$ cat config.mk
export PLATFORM = ihp-sg13g2
export DESIGN_NAME = mem_stage_sram_ctrl
export DESIGN_NICKNAME = d
export VERILOG_FILES = /design/src/rtl/mem_stage_sram_ctrl_pkg.sv /design/src/rtl/mem_stage_sram_ctrl_sram_wait_counter.sv /design/src/rtl/mem_stage_sram_ctrl.sv
export SDC_FILE = /design/constraint.sdc
export NUM_CORES = 1
export LEC_CHECK = 0
export BUFFER_PORTS_ARGS = -buffer_cell sg13g2_buf_2
export CORE_UTILIZATION = 30
export DETAILED_ROUTE_END_ITERATION = 16
export PLACE_DENSITY = 0.55
export SYNTH_ARGS = -nofsm -noshare
export SYNTH_HDL_FRONTEND = slang
export SYNTH_SLANG_ARGS = --single-unit
$ cat constraint.sdc
create_clock -name clk -period 2.3 [get_ports clk]
set_input_delay 0.115 -clock clk [delete_from_list [all_inputs] [get_ports clk]]
set_output_delay 0.115 -clock clk [all_outputs]
set_load 0.01 [all_outputs]
$ cat src/rtl/mem_stage_sram_ctrl_pkg.sv
// rtl/mem_stage_sram_ctrl_pkg.sv - shared types and constants for the MEM-stage SRAM controller
package mem_stage_sram_ctrl_pkg;

    // Controller sequence: idle, low halfword, high halfword, completion.
    typedef enum logic [1:0] {
        ST_IDLE = 2'd0,
        ST_LO   = 2'd1,
        ST_HI   = 2'd2,
        ST_DONE = 2'd3
    } state_t;

    localparam logic [31:0] BASE_ADDR_DEF = 32'd1024;
    localparam int          SRAM_DW       = 16;
    localparam int          SRAM_AW_DEF   = 18;

    // Wait-counter width; covers WAIT_CYCLES up to 15.
    localparam int          WAIT_CW       = 4;

endpackage

$ cat src/rtl/mem_stage_sram_ctrl_sram_wait_counter.sv
// rtl/mem_stage_sram_ctrl_sram_wait_counter.sv - loadable down-counter with zero flag, one run per SRAM halfword
//
// Ports:
//   clk_i, rst_i   clock, asynchronous active-high reset
//   load_i         load load_val_i (has priority over dec_i)
//   load_val_i     reload value
//   dec_i          decrement by one, saturating at zero
//   zero_o         count is zero
module mem_stage_sram_ctrl_sram_wait_counter
    import mem_stage_sram_ctrl_pkg::*;
(
    input  logic               clk_i,
    input  logic               rst_i,
    input  logic               load_i,
    input  logic [WAIT_CW-1:0] load_val_i,
    input  logic               dec_i,
    output logic               zero_o
);

    logic [WAIT_CW-1:0] count_q;
    logic [WAIT_CW-1:0] count_d;

    always_comb begin
        count_d = count_q;
        if (load_i) begin
            count_d = load_val_i;
        end else if (dec_i && (count_q != '0)) begin
            count_d = count_q - {{(WAIT_CW-1){1'b0}}, 1'b1};
        end
    end

    always_ff @(posedge clk_i or posedge rst_i) begin
        if (rst_i) begin
            count_q <= '0;
        end else begin
            count_q <= count_d;
        end
    end

    assign zero_o = (count_q == '0);

endmodule

$ cat src/rtl/mem_stage_sram_ctrl.sv
// rtl/mem_stage_sram_ctrl.sv - MEM-stage controller splitting 32-bit loads/stores into two waited 16-bit SRAM accesses
//
// Ports:
//   clk, rst              clock, asynchronous active-high reset
//   MEM_R_EN, MEM_W_EN    load / store request (both high = store)
//   ALU_out               byte address; BASE_ADDR maps to SRAM word 0, bits [1:0] ignored
//   Val_RM                store data
//   mem_rdata             registered load result
//   ready                 pipeline may advance
//   sram_addr             halfword address
//   sram_dq_out/_oe       write data and its tri-state enable
//   sram_dq_in            read data from SRAM
//   sram_we_n             active-low write strobe
module mem_stage_sram_ctrl
    import mem_stage_sram_ctrl_pkg::*;
#(
    parameter int          WAIT_CYCLES = 3,
    parameter logic [31:0] BASE_ADDR   = BASE_ADDR_DEF,
    parameter int          SRAM_AW     = SRAM_AW_DEF
) (
    input  logic               clk,
    input  logic               rst,
    input  logic               MEM_R_EN,
    input  logic               MEM_W_EN,
    input  logic [31:0]        ALU_out,
    input  logic [31:0]        Val_RM,
    output logic [31:0]        mem_rdata,
    output logic               ready,
    output logic [SRAM_AW-1:0] sram_addr,
    output logic [SRAM_DW-1:0] sram_dq_out,
    output logic               sram_dq_oe,
    input  logic [SRAM_DW-1:0] sram_dq_in,
    output logic               sram_we_n
);

    localparam int                 WW          = SRAM_AW - 1;
    localparam logic [WAIT_CW-1:0] RELOAD      = WAIT_CW'(WAIT_CYCLES - 1);
    // With a single wait cycle there is no spare cycle to release the strobe
    // early, so the strobe covers the whole access.
    localparam logic               SINGLE_WAIT = (WAIT_CYCLES == 1);

    state_t        state_q, state_d;
    logic          write_q, write_d;
    logic [WW-1:0] word_q,  word_d;
    logic [31:0]   data_q,  data_d;
    logic [31:0]   rdata_q, rdata_d;

    logic          req;
    logic [WW-1:0] word_in;
    logic          cnt_load;
    logic          cnt_dec;
    logic          cnt_zero;
    logic          hi_sel;
    logic          oe_c;
    logic          we_n_c;
    logic          ready_c;

    assign req     = MEM_R_EN | MEM_W_EN;
    // Offset wraps modulo 2^32; only the word bits that fit the SRAM survive.
    assign word_in = WW'((ALU_out - BASE_ADDR) >> 2);

    mem_stage_sram_ctrl_sram_wait_counter u_wait_cnt (
        .clk_i      (clk),
        .rst_i      (rst),
        .load_i     (cnt_load),
        .load_val_i (RELOAD),
        .dec_i      (cnt_dec),
        .zero_o     (cnt_zero)
    );

    always_comb begin
        state_d  = state_q;
        write_d  = write_q;
        word_d   = word_q;
        data_d   = data_q;
        rdata_d  = rdata_q;
        cnt_load = 1'b0;
        cnt_dec  = 1'b0;
        hi_sel   = 1'b0;
        oe_c     = 1'b0;
        we_n_c   = 1'b1;
        ready_c  = 1'b0;

        case (state_q)
            ST_IDLE: begin
                ready_c = ~req;
                if (req) begin
                    write_d  = MEM_W_EN;
                    word_d   = word_in;
                    data_d   = Val_RM;
                    cnt_load = 1'b1;
                    state_d  = ST_LO;
                end
            end
            ST_LO: begin
                oe_c   = write_q;
                we_n_c = ~(write_q & (~cnt_zero | SINGLE_WAIT));
                if (cnt_zero) begin
                    if (!write_q) begin
                        rdata_d[15:0] = sram_dq_in;
                    end
                    cnt_load = 1'b1;
                    state_d  = ST_HI;
                end else begin
                    cnt_dec = 1'b1;
                end
            end
            ST_HI: begin
                hi_sel = 1'b1;
                oe_c   = write_q;
                we_n_c = ~(write_q & (~cnt_zero | SINGLE_WAIT));
                if (cnt_zero) begin
                    if (!write_q) begin
                        rdata_d[31:16] = sram_dq_in;
                    end
                    state_d = ST_DONE;
                end else begin
                    cnt_dec = 1'b1;
                end
            end
            ST_DONE: begin
                // Request is still high here while the pipeline advances;
                // always return to IDLE so it is not taken a second time.
                hi_sel  = 1'b1;
                ready_c = 1'b1;
                state_d = ST_IDLE;
            end
            default: begin
                state_d = ST_IDLE;
            end
        endcase
    end

    always_ff @(posedge clk or posedge rst) begin
        if (rst) begin
            state_q <= ST_IDLE;
            write_q <= 1'b0;
            word_q  <= '0;
            data_q  <= '0;
            rdata_q <= '0;
        end else begin
            state_q <= state_d;
            write_q <= write_d;
            word_q  <= word_d;
            data_q  <= data_d;
            rdata_q <= rdata_d;
        end
    end

    // Address and data stay on the high half through DONE for hold time.
    assign sram_addr   = {word_q, hi_sel};
    assign sram_dq_out = hi_sel ? data_q[31:16] : data_q[15:0];
    assign sram_dq_oe  = oe_c;
    assign sram_we_n   = we_n_c;
    assign ready       = ready_c;
    assign mem_rdata   = rdata_q;

endmodule

* Word level (Yosys, flattened, before mapping)
Index checks and enable logic that the tools add are counted.
** Word-level totals
- Flip-flop bits (word level) :: 88
- Bits of input ports :: 84
- Output and inout port bits :: 69
** Operators by class
- Add/subtract/negate cells :: 2
- Equality and inequality tests :: 6
- Mux-type cells :: 16
- Bitwise gates (word level) :: 6
- Reductions and logical operators :: 11
** Operator list (count)
- 19-bit by 11-bit subtractor with 19-bit output (second input constant) :: 1
- 16-bit 2-to-1 mux :: 1
- 3-bit AND reduction :: 3
- 4-bit 2-to-1 mux :: 2
- 2-bit one-hot mux with 4 select lines :: 1
- 1-bit 2-to-1 mux :: 7
- 2-bit 2-to-1 mux :: 3
- 2-bit inequality test (second input constant) :: 3
- 2-bit equality test (second input constant) :: 2
- 4-bit logical NOT :: 1
- 1-bit inverter :: 4
- 1-bit one-hot mux with 2 select lines :: 2
- 4-bit nonzero test :: 1
- 2-bit OR reduction :: 2
- 4-bit by 1-bit subtractor with 4-bit output (second input constant) :: 1
- 2-bit by 1-bit equality test with 1-bit output (second input constant) :: 1
- 2-bit logical NOT :: 1
- 2-bit AND reduction :: 1
- 2-bit nonzero test :: 1
- 1-bit bitwise AND :: 1
- 1-bit logical AND :: 1
- 1-bit OR :: 1

* Longest topological paths before layout
Gate-level depths: netlist of the first run.
- Word-level depth :: 6
- Gate-level depth with buffers :: 6

* Cells and area by module
From an unflattened synthesis of the first run, not the netlist that was laid out.
** Unflattened totals
- Cell total of the unflattened synthesis :: 275
- Area total of the unflattened synthesis :: 6929.0 sq um
** Modules (own cells, without submodules)
- mem_stage_sram_ctrl :: times used 1, cells each 248, area an instance 6513.6 sq um, sequential area each 4115.1 sq um
- mem_stage_sram_ctrl_sram_wait_counter :: times used 1, cells each 27, area an instance 415.5 sq um, sequential area each 196.0 sq um

* Worst setup path after synthesis of the first run
No wires, ideal clock.
- Path type :: register to register
- From :: reg u_wait_cnt.count_q[0]
- To :: reg rdata_q[0] (netlist: mem_rdata[0])
- Setup time :: 122 ps
- Arrival :: 1037 ps
- Required time :: 2178 ps
- Path slack :: 1141 ps
- Cell stages (with the launch flop) :: 7
- Cells stage by stage :: dfrbpq_1 > or4_1 > buf_4 > or2_1 > nor2_2 > buf_8 > mux2_1
** On the way
- Cells in the longest elaborated chain, start to end :: 2
** Ends and longest elaborated chain
- from (decl) :: line mem_stage_sram_ctrl_sram_wait_counter.sv:20 : logic [WAIT_CW-1:0] count_q;
- from (signal assigned) :: line mem_stage_sram_ctrl_sram_wait_counter.sv:36 : count_q <= count_d;
- 4-bit logical NOT :: line mem_stage_sram_ctrl_sram_wait_counter.sv:40 : assign zero_o = (count_q == '0);
- 3-bit AND reduction (no source line)
- to (signal assigned) :: line mem_stage_sram_ctrl.sv:146 : rdata_q <= rdata_d;
- to (decl) :: line mem_stage_sram_ctrl.sv:46 : logic [31:0] rdata_q, rdata_d;
Every way passes these cells.
A chain may end at the register's enable or synchronous reset.

* Final worst setup path of the first run
- From :: reg state_q[1]
- To :: out sram_dq_out[3]
** On the way
- Cells in the longest elaborated chain, start to end :: 4
** Ends and longest elaborated chain
- from (decl) :: line mem_stage_sram_ctrl.sv:42 : state_t state_q, state_d;
- from (signal assigned) :: line mem_stage_sram_ctrl.sv:142 : state_q <= state_d;
- 2-bit equality test :: line mem_stage_sram_ctrl.sv:84 : case (state_q)
- 2-bit OR reduction (no source line) (*)
- 1-bit 2-to-1 mux (*) :: line mem_stage_sram_ctrl.sv:84
- 16-bit 2-to-1 mux (*) :: line mem_stage_sram_ctrl.sv:152 : assign sram_dq_out = hi_sel ? data_q[31:16] : data_q[15:0];
- to (decl) :: line mem_stage_sram_ctrl.sv:30 : output logic [SRAM_DW-1:0] sram_dq_out,
Every way passes the cells marked *; elsewhere a longest branch is shown, timed or not.

==> impl_results.md, run 1 <==
* Skew final at between 9 and 10 ps
* Crit. End Element: output pin
* Clock Sinks at 88
* I/O Pins at 153
* Part of the power in combinational logic at 26.2%
* Int Pwr at ~5.2 mW
* Initial antenna violation count at 0
* Root Driver: buf_8
* Setup TNS at 0 ps
* Sequential Power Share at around 51%
* Syn nets at between 300 and 400
* Non-filler cells, final at slightly below 500
* Initial core utilization at 30.55%
* Dpl hpwl at just over 10000 um
* Placed Cells incl. Taps at about 410
* IO Port Bufs at about 140
* Initial DRC count at 85
* Yosys warnings at 1
* Slew @ Worst Pin at between 400 and 500 ps
* Max-fanout violation count at 1
* Fmax at 596.2 MHz
* CP required at 2180 ps
* Gp weighted congestion at 0.5518
* Via count at about 2600
* Vias per cell at around 5.3
* # DRC at 0
* Min Tclk post-route at between 1500 and 2000 ps
* Nets at between 500 and 600
* Dominant cell type by area after synthesis: dfrbpq_1
* GRT Total Usage at between 5 and 6%
* Hold Fails Final Rpt at 0
* Switching Share at about a fifth
* Post-synthesis sequential area ratio at roughly 64%
* DRT antenna net count at 0
* Crit Path Category: reg2out
* Final instance area at around 0.0097 mm^2
* Yosys reg bits at a little under 90
* TAP cells at 0
* Die area at roughly 0.034 mm^2
* Synth top area share at between 60% and 70%
* Largest net degree at the start of global routing at 17
* N_diodes at 0
* Layout cell share with drive strength beyond 1 at about 34%
* Die Width at between 150 and 200 um
* Slew HR at approximately 83%
* Drt wl/cell at 27.59 um
* LEAKAGE at around 860 nW
* Final wirelength at 13460 um
* Post-DP Area at 0.008078 mm^2
* Pwr/cell area at between 600 and 700 mW/mm^2
* DR pass1 iterations at 4
* Maximum capacitance violations at 0
* Clk Latency, worst-skew pair at 300 ps
* Psw at 1.401 mW
* Final setup violation count at 0
* Clk slew on worst S/H paths at 30 ps
* Htree depth at 4
* Unrepaired setup endpoints after global routing: no
* Status: finished, violations left
* Most common cell after layout, fill and taps aside: buf_2
* Synth area leaders: dfrbpq_1, mux2_1, mux2_2, nor2_1, a21oi_1
* Distinct cells, synth at 24
* Avg Cell Area, Syn at 26.26 um^2
* Crit-path max FO at 8
* Post-CTS sizing at 0
* Core Footprint at ~0.022 mm^2
* Arr. time, crit path at 1560 ps
* CP startpoint kind: flip-flop
* Total grt overflow at 0
* Max clock buf depth at 2
* Post-Syn Area at 0.006722 mm^2
* Most frequent cells in the layout: buf_2, dfrbpq_1, mux2_1
* Syn Inst Count at 256
* Worst vdd ir at approximately 5500 uV
* Vias in the first global route at 3000
* Failing checks: max-fanout violations
* Vert. Die Dim at 184.7 um
* Global-route wire length before repair at ~20000 um
* Final max-slew violation count at 0
* P&R area growth vs syn at 44.10%
* Clock Power Share at a little under a quarter
* # rows at 39
* Worst hold path class: in2reg
* Final period util at between 70 and 80%
* CTS tree: built
* Inserted Clock Buffers at 17
-- critical path, cell delays in order, from the launching register on --
cell and delay (ps):
dfrbpq_1 190, buf_1 180, buf_1 280, buf_1 290, mux2_1 220, buf_2 90
-- layer usage --
metal   routed length, um  share of wire (%)  vias to the layer above  track usage [%]
Metal1                  -                  -                     1428                -
Metal4                 36               0.27                        0                0
Metal2               6945                 52                     1145            12.54
Metal3               6481                 48                       14            9.663
Metal5                  0                  0                        -                0
-- power by group through the flow --
stage | combinational (mW) | clock (mW) | sequential (mW)
after detailed placement | 1.70 | 0 | 3.35
after global placement | 1.70 | 0 | 3.33
after CTS | 1.76 | 1.56 | 3.34
after global routing | 1.89 | 1.62 | 3.40
after floorplan | 0.945 | 0 | 3.39
final | 1.72 | 1.53 | 3.33
-- repair_timing --
action | in CTS | in global routing
setup endpoints to repair | 0 | 0
setup buffers | 0 | 0
hold buffers | 48 | 2
endpoints found under the hold margin | 58 | 4
-- cell usage after synthesis --
cell type	instances
mux2_2	7
xnor2_1	5
nand2_1	4
or2_1	1
a22oi_1	2
a21oi_1	9
mux2_1	84
dfrbpq_1	88
a21o_1	2
buf_4	1
xor2_1	3
nor2_2	1
nor2_1	14
nor4_1	2
buf_8	2
nor3_2	1
nor2b_1	4
inv_1	3
nor3_1	5
nand2b_1	4
or4_1	1
o21ai_1	2
nand3b_1	1
buf_1	10
-- metrics by stage --
stage | power, mW | hold WS (ps) | setup slack, ps | utilization [%]
2_1_floorplan | 4.331 | 187.3 | 455.7 | -
3_3_place_gp | 5.030 | 288.1 | 783.3 | 36.71
3_5_place_dp | 5.050 | 293.0 | 769.6 | 36.71
4_1_cts | 6.659 | 0.09093 | 568.3 | 43.87
5_1_grt | 6.897 | 2.095 | 452.0 | 44.02
6_report | 6.581 | 13.85 | 622.8 | 44.02
-- sequential cells by signal, indices dropped and copies added (netlist names) --
register / cells
u_wait_cnt.count_q: 4
state_q: 2
word_q: 17
data_q: 32
mem_rdata: 32
write_q: 1
-- cells by family (layout without fill, tap and decap cells) --
kind of cell | after synthesis | in the layout | share of synthesized area, %
compound gates | 15 | 15 | 2.185
flops | 88 | 88 | 64.13
xor+xnor | 8 | 8 | 1.727
buf+inv | 16 | 248 | 2.240
mux | 91 | 91 | 24.75
simple gates | 38 | 38 | 4.966
-- cell type report --
| cell class | count | area [um^2] |
|---|---|---|
| repair buffers | 220 | 2306 |
| clock inverters | 8 | 43.55 |
| flip-flops and latches | 88 | 4311 |
| clock buffers | 17 | 749.3 |
| inverters | 3 | 16.33 |
| fillers | 1267 | 12320 |
| multi-input cells | 152 | 2261 |
-- path summary, 6_finish.rpt --
check | start | to | slack (ps) | cells after the start
max | state_q[1] | sram_dq_out[3] | 620 | 5
min | Val_RM[17] | data_q[17] | 10 | 2
max reg2reg | state_q[1] | word_q[3] | 780 | 6
min reg2reg | word_q[11] | word_q[11] | 300 | 2
max in group asynchronous | rst | data_q[23] | 1480 | 5
min in group asynchronous | rst | mem_rdata[14] | 160 | 2
(Power assumes the default switching activity.)
==> run 2, diff against run 1 <==
==> constraint.sdc (replaced) <==
create_clock -name clk -period 1.55 [get_ports clk]
set_input_delay 0.0775 -clock clk [delete_from_list [all_inputs] [get_ports clk]]
set_output_delay 0.0775 -clock clk [all_outputs]
set_load 0.01 [all_outputs]
==> impl_results.md, run 2 (synthesis results as in run 1) <==
* Status: finished, violations left
* Failing checks: max-fanout violations
* Slowest cell delay on critical path at 250 ps (-40 ps)
* LEAKAGE at 843.9 nW (-1.3%)
* Fillers at 1246 (-1.7%)
* Vias per cell at 5.287 (-0.28%)
* FF+latch area at 0.004311 mm^2 (unchanged)
* Worst hold path class: in2reg
* IO Port Bufs at 137 (unchanged)
* P&R area growth vs syn at 48.69%
* Arr. time, crit path at 1290 ps (-270 ps)
* Gp weighted congestion at 0.5495 (-0.42%)
* Initial DRC count at 65 (-24%)
* Area of the multi-input gates at 0.002261 mm^2 (unchanged)
* Die Width at 184.7 um (unchanged)
* DRT antenna net count at 0 (unchanged)
* Non-filler cells, final at 506 (+3.7%)
* Dpl hpwl at 10690 um (+3.3%)
* Metal4 wire length at 0 um (-100%)
* Vias in the first global route at 3171 (+5.7%)
* Cell with the largest stage delay on the worst path: buf_1
* Int Pwr at 7.766 mW (+50%)
* Dpl ws at 198.6 ps (-571.0 ps)
* Root Driver: buf_8
* Die area at 0.03411 mm^2 (unchanged)
* Psw at 2.123 mW (+52%)
* Core Footprint at 0.02201 mm^2 (unchanged)
* DR pass1 iterations at 4 (unchanged)
* Final setup violation count at 0 (unchanged)
* Cell family with most CP delay: buffers and inverters
* Most frequent cells in the layout: buf_2, dfrbpq_1, mux2_1
* TAP cells at 0 (unchanged)
* Crit. End Element: output pin
* GRT Total Usage at 5.839% (+0.35 points)
* Clock Sinks at 88 (unchanged)
* Sequential Power Share at 50.0% (-0.6 points)
* Final wirelength at 14390 um (+6.9%)
* Final period util at 88.02%
* Drt wl/cell at 28.43 um (+3.1%)
* Fmax at 733.0 MHz
* Placed Cells incl. Taps at 420 (+1.7%)
* # rows at 39 (unchanged)
* Pwr/cell area at 989.4 mW/mm^2 (+46%)
* Crit-path max FO at 8 (unchanged)
* Clk Latency, worst-skew pair at 300 ps (about the same)
* Setup TNS at 0 ps (unchanged)
* Max-fanout violation count at 1 (unchanged)
* Slew HR at 83.43% (+0.22 points)
* Final max-slew violation count at 0 (unchanged)
* Clk slew on worst S/H paths at 30 ps (about the same)
* Nets at 584 (+3.2%)
* Critical Path Most Common Cell: buf_2
* Worst vdd ir at 7077 uV (+29%)
* Buf+Inv Stages, Crit Path at 3 (-1)
* Part of the power in combinational logic at 27.0% (+0.8 points)
* Global-route wire length before repair at 21990 um (+7.5%)
* CP required at 1470 ps (-710 ps)
* Hold Fails Final Rpt at 0 (unchanged)
* Via count at 2675 (+3.4%)
* Min Tclk post-route at ~1400 ps
* Total grt overflow at 0 (unchanged)
* CP startpoint kind: flip-flop
* Wire length on Metal2 at 7824 um (+13%)
* Crit Path Category: reg2out
* I/O Pins at 153 (unchanged)
* Slew @ Worst Pin at 415.6 ps (-5.503 ps)
* N_diodes at 0 (unchanged)
* CTS tree: built
* Unrepaired setup endpoints after global routing: no
* Final worst slack at 185.7 ps (-437.1 ps)
* Setup Buffers After CTS at 0 (unchanged)
* Skew final at 8.267 ps (-0.9872 ps)
* Vert. Die Dim at 184.7 um (unchanged)
* Max clock buf depth at 2 (unchanged)
* Largest net degree at the start of global routing at 17 (unchanged)
* Inserted Clock Buffers at 17 (unchanged)
* # DRC at 0 (unchanged)
* Most common cell after layout, fill and taps aside: buf_2
* CP Cell Sequence: buf_1 > buf_2 > mux2_1 > buf_2
* Clock Power Share at 23.0% (-0.2 points)
* Switching Share at 21.47% (+0.19 points)
* Htree depth at 4 (unchanged)
* Layout cell share with drive strength beyond 1 at 34.58% (+0.36 points)
* Initial core utilization at 30.55% (unchanged)
* WL Metal3 at 6561 um (+1.2%)
* Initial antenna violation count at 0 (unchanged)
* Maximum capacitance violations at 0 (unchanged)
==> run 2: per-stage QoR <==
stage | instance area (um^2) | power, mW | hold slack, ps | util [%]
5_1_grt | 9996 | 10.36 | 5.905 | 45.42
2_1_floorplan | 6724 | 6.416 | 149.8 | -
4_1_cts | 9994 | 9.998 | 0.9545 | 45.41
6_report | 9996 | 9.890 | 15.87 | 45.42
3_3_place_gp | 8197 | 7.537 | 266.3 | 37.25
3_5_place_dp | 8205 | 7.591 | 269.0 | 37.28
==> run 2: worst paths after layout <==
| kind | slack [ps] | endpoint | cells past startpoint | start |
|---|---|---|---|---|
| worst max register to register | 230 | mem_rdata[20] | 4 | u_wait_cnt.count_q[0] |
| worst min register to register | 300 | u_wait_cnt.count_q[3] | 2 | u_wait_cnt.count_q[3] |
| min in group asynchronous | 160 | data_q[0] | 3 | rst |
| worst min-delay path | 20 | word_q[16] | 3 | ALU_out[18] |
| worst max-delay path | 190 | sram_dq_out[7] | 4 | state_q[1] |
| max in group asynchronous | 1020 | data_q[8] | 5 | rst |
==> run 2: metal layers <==
layer	share of wire (%)	global-route usage, %
Metal3	46	9.837
Metal5	0	0
Metal4	0	0
Metal2	54	13.91
==> run 2: what timing repair did <==
action                                 in CTS  in global routing
endpoints found under the hold margin      77                  0
setup endpoints to repair                   0                  8
resized for setup                           0                  1
hold buffers                               61                  0
==> run 2: layout make-up <==
cell class                      instances  area share, %
Clock buffer                           17          7.497
Clock inverter                          8         0.4357
Inverter                                3         0.1815
Multi-Input combinational cell        152          22.62
Sequential cell                        88          43.13
Timing Repair Buffer                  238          26.14
==> run 2: tightest hold or removal path: stages <==
cell     delay [ps]
buf_2            60
xor2_1           80
a21oi_1          60
==> run 2: power by group through the flow <==
stage	Combinational [mW]	Sequential (mW)	Clock, mW
floorplan	1.40	5.01	0
global placement	2.58	4.95	0
detailed placement	2.62	4.97	0
CTS	2.72	4.96	2.32
global route	2.91	5.04	2.41
finish	2.67	4.95	2.28
==> run 3, diff against run 2 <==
--- a/config.mk
+++ b/config.mk
@@ -5,9 +5,10 @@
 export SDC_FILE = /design/constraint.sdc
 export NUM_CORES = 1
 export LEC_CHECK = 0
-export BUFFER_PORTS_ARGS = -buffer_cell sg13g2_buf_2
+export BUFFER_PORTS_ARGS = -buffer_cell sg13g2_buf_1
 export CORE_UTILIZATION = 30
 export DETAILED_ROUTE_END_ITERATION = 16
+export GPL_TIMING_DRIVEN = 0
 export PLACE_DENSITY = 0.55
 export SYNTH_ARGS = -nofsm -noshare
 export SYNTH_HDL_FRONTEND = slang
==> constraint.sdc (replaced) <==
create_clock -name clk -period 1.62 [get_ports clk]
set_input_delay 0.081 -clock clk [delete_from_list [all_inputs] [get_ports clk]]
set_output_delay 0.081 -clock clk [all_outputs]
set_load 0.01 [all_outputs]
==> impl_results.md, run 3 (synthesis results as in run 1) <==
* Status: finished, violations left
* Failing checks: max-fanout violations
* Crit. End Element: flip-flop
* CP Cell Sequence: or4_1 > buf_4 > or2_1 > nor2_2 > buf_8 > buf_2 > mux2_1
* Design Power at 9.261 mW (-6.4%)
* Die area at 0.03411 mm^2 (unchanged)
* Fmax at 683.7 MHz
* LEAKAGE at 849.0 nW (+0.60%)
* I/O Pins at 153 (unchanged)
* DR pass1 iterations at 4 (unchanged)
* Final worst slack at 157.4 ps (-28.28 ps)
* Drt wl/cell at 30.33 um (+6.7%)
* Clock Sinks at 88 (unchanged)
* Clk slew on worst S/H paths at 30 ps (about the same)
* Vias per cell at 5.367 (+1.5%)
* Fillers at 1282 (+2.9%)
* Int Pwr at 7.220 mW (-7.0%)
* Inserted Clock Buffers at 17 (unchanged)
* Skew final at 8.505 ps (+0.2377 ps)
* Slew HR at 83.25% (-0.18 points)
* # DRC at 0 (unchanged)
* Vert. Die Dim at 184.7 um (unchanged)
* Max clock buf depth at 2 (unchanged)
* Slowest cell delay on critical path at 220 ps (-30 ps)
* Sequential Power Share at 51.1% (+1.1 points)
* Crit path launch: u_wait_cnt.count_q[0]
* Total grt overflow at 0 (unchanged)
* Max-fanout violation count at 1 (unchanged)
* Reg2reg start: u_wait_cnt.count_q[0]
* Die Width at 184.7 um (unchanged)
* Gp weighted congestion at 0.5432 (-1.1%)
* Worst vdd ir at 8651 uV (+22%)
* Dpl ws at -0.8537 ps (-199.4 ps)
* Wire length on Metal2 at 8131 um (+3.9%)
* Cell with the largest stage delay on the worst path: or4_1
* Min Tclk post-route at 1463 ps
* Setup TNS at 0 ps (unchanged)
* Via count at 2694 (+0.71%)
* Post-DP Area at 0.007900 mm^2 (-3.7%)
* Final instance area at 0.009667 mm^2 (-3.3%)
* Crit Path Category: reg2reg
* GRT Total Usage at 6.201% (+0.36 points)
* Initial core utilization at 30.55% (unchanged)
* Final setup violation count at 0 (unchanged)
* Htree depth at 4 (unchanged)
* CP startpoint kind: flip-flop
* Worst hold path class: in2reg
* FF+latch area at 0.004313 mm^2 (about the same)
* Worst hold start: ALU_out[10]
* Final wirelength at 15230 um (+5.9%)
* CTS tree: built
* Dpl hpwl at 11390 um (+6.6%)
* # rows at 39 (unchanged)
* Pwr/cell area at 958.0 mW/mm^2 (-3.2%)
* Final max-slew violation count at 0 (unchanged)
* Root Driver: buf_8
* Vias in the first global route at 3149 (-0.69%)
* Core Footprint at 0.02201 mm^2 (unchanged)
* Psw at 2.040 mW (-3.9%)
* Final period util at between 90% and 100%
* Initial DRC count at 71 (+9.2%)
* Arr. time, crit path at 1640 ps (+350 ps)
* TAP cells at 0 (unchanged)
* Clk Latency, worst-skew pair at 300 ps (about the same)
* DRT antenna net count at 0 (unchanged)
* Switching Share at 22.03% (+0.56 points)
* Unrepaired setup endpoints after global routing: no
* Maximum capacitance violations at 0 (unchanged)
* Most common cell after layout, fill and taps aside: buf_1
* N_diodes at 0 (unchanged)
* Slew @ Worst Pin at 420.0 ps (+4.447 ps)
* Metal4 wire length at 0 um (unchanged)
* Global-route wire length before repair at 23170 um (+5.4%)
* Largest net degree at the start of global routing at 17 (unchanged)
* P&R area growth vs syn at 43.81%
* Clock Power Share at 23.5% (+0.5 points)
* Crit-path max FO at 8 (unchanged)
* Part of the power in combinational logic at 25.4% (-1.6 points)
* WL Metal3 at 7097 um (+8.2%)
* Initial antenna violation count at 0 (unchanged)
* IO Port Bufs at 137 (unchanged)
* Hold Fails Final Rpt at 0 (unchanged)
* CP required at 1790 ps (+320 ps)
* Nets at 580 (-0.68%)
* Area of the multi-input gates at 0.002261 mm^2 (unchanged)
* Most frequent cells in the layout: buf_1, dfrbpq_1, mux2_1
* Layout cell share with drive strength beyond 1 at 6.972% (-28 points)
## run 3: changes by cell type in the layout (fill, tap and decap cells not counted)
cell           change
buf_2            -141
buf_1            +140
dlygate4sd3_1      -3
buf_4              +2
buf_8              -2
dfrbpq_1           -1
dfrbpq_2           +1
## run 3: critical path: cells and delay by family (launching register included)
family	cells	cell delay [ps]
AND/OR/NAND/NOR	3	560
buffers and inverters	3	390
flip-flops	1	210
multiplexers	1	190
## run 3: final timing paths
kind | endpoint | slack, ps | cells past startpoint
worst max-delay path | mem_rdata[5] | 160 | 7
worst min-delay path | word_q[8] | 20 | 2
worst max register to register | mem_rdata[5] | 160 | 7
worst min register to register | word_q[8] | 300 | 2
max in group asynchronous | data_q[24] | 720 | 6
min in group asynchronous | data_q[4] | 260 | 4
## run 3: what timing repair did
action | in CTS | in global routing
pin swaps | 0 | 1
gates resized for setup | 5 | 2
hold endpoints to repair | 74 | 0
setup buffers | 0 | 1
endpoints found under the setup margin | 8 | 24
hold buffers | 58 | 0
## run 3: cell type report
type	instances	area share, %
sequential	88	44.61
clock buffer	17	7.752
clock inverter	8	0.4505
multi-input combinational	152	23.39
timing repair buffer	221	22.20
inverter	3	0.1877
buffer	13	1.408
## run 3: power groups by stage
| stage | registers (mW) | clock network [mW] | logic, mW |
|---|---|---|---|
| 2_1_floorplan | 4.80 | 0 | 1.34 |
| 3_3_place_gp | 4.73 | 0 | 2.25 |
| 3_5_place_dp | 4.75 | 0 | 2.32 |
| 4_1_cts | 4.74 | 2.24 | 2.43 |
| 5_1_grt | 4.83 | 2.32 | 2.61 |
| 6_report | 4.73 | 2.18 | 2.35 |
## run 3: per-layer routing
layer,part of all wire (%),track usage (%),up-vias
Metal1,-,-,1464
Metal2,53,14.86,1230
Metal3,47,10.38,0
Metal4,0,0,0
Metal5,0,0,-
## run 3: per-stage QoR
stage	instances	utilization (%)	hold WS, ps
finish	502	43.93	16.50
detailed placement	418	35.90	272.2
global placement	393	35.07	268.7
floorplan	256	-	153.3
global route	502	43.93	0.4753
CTS	501	43.88	7.279
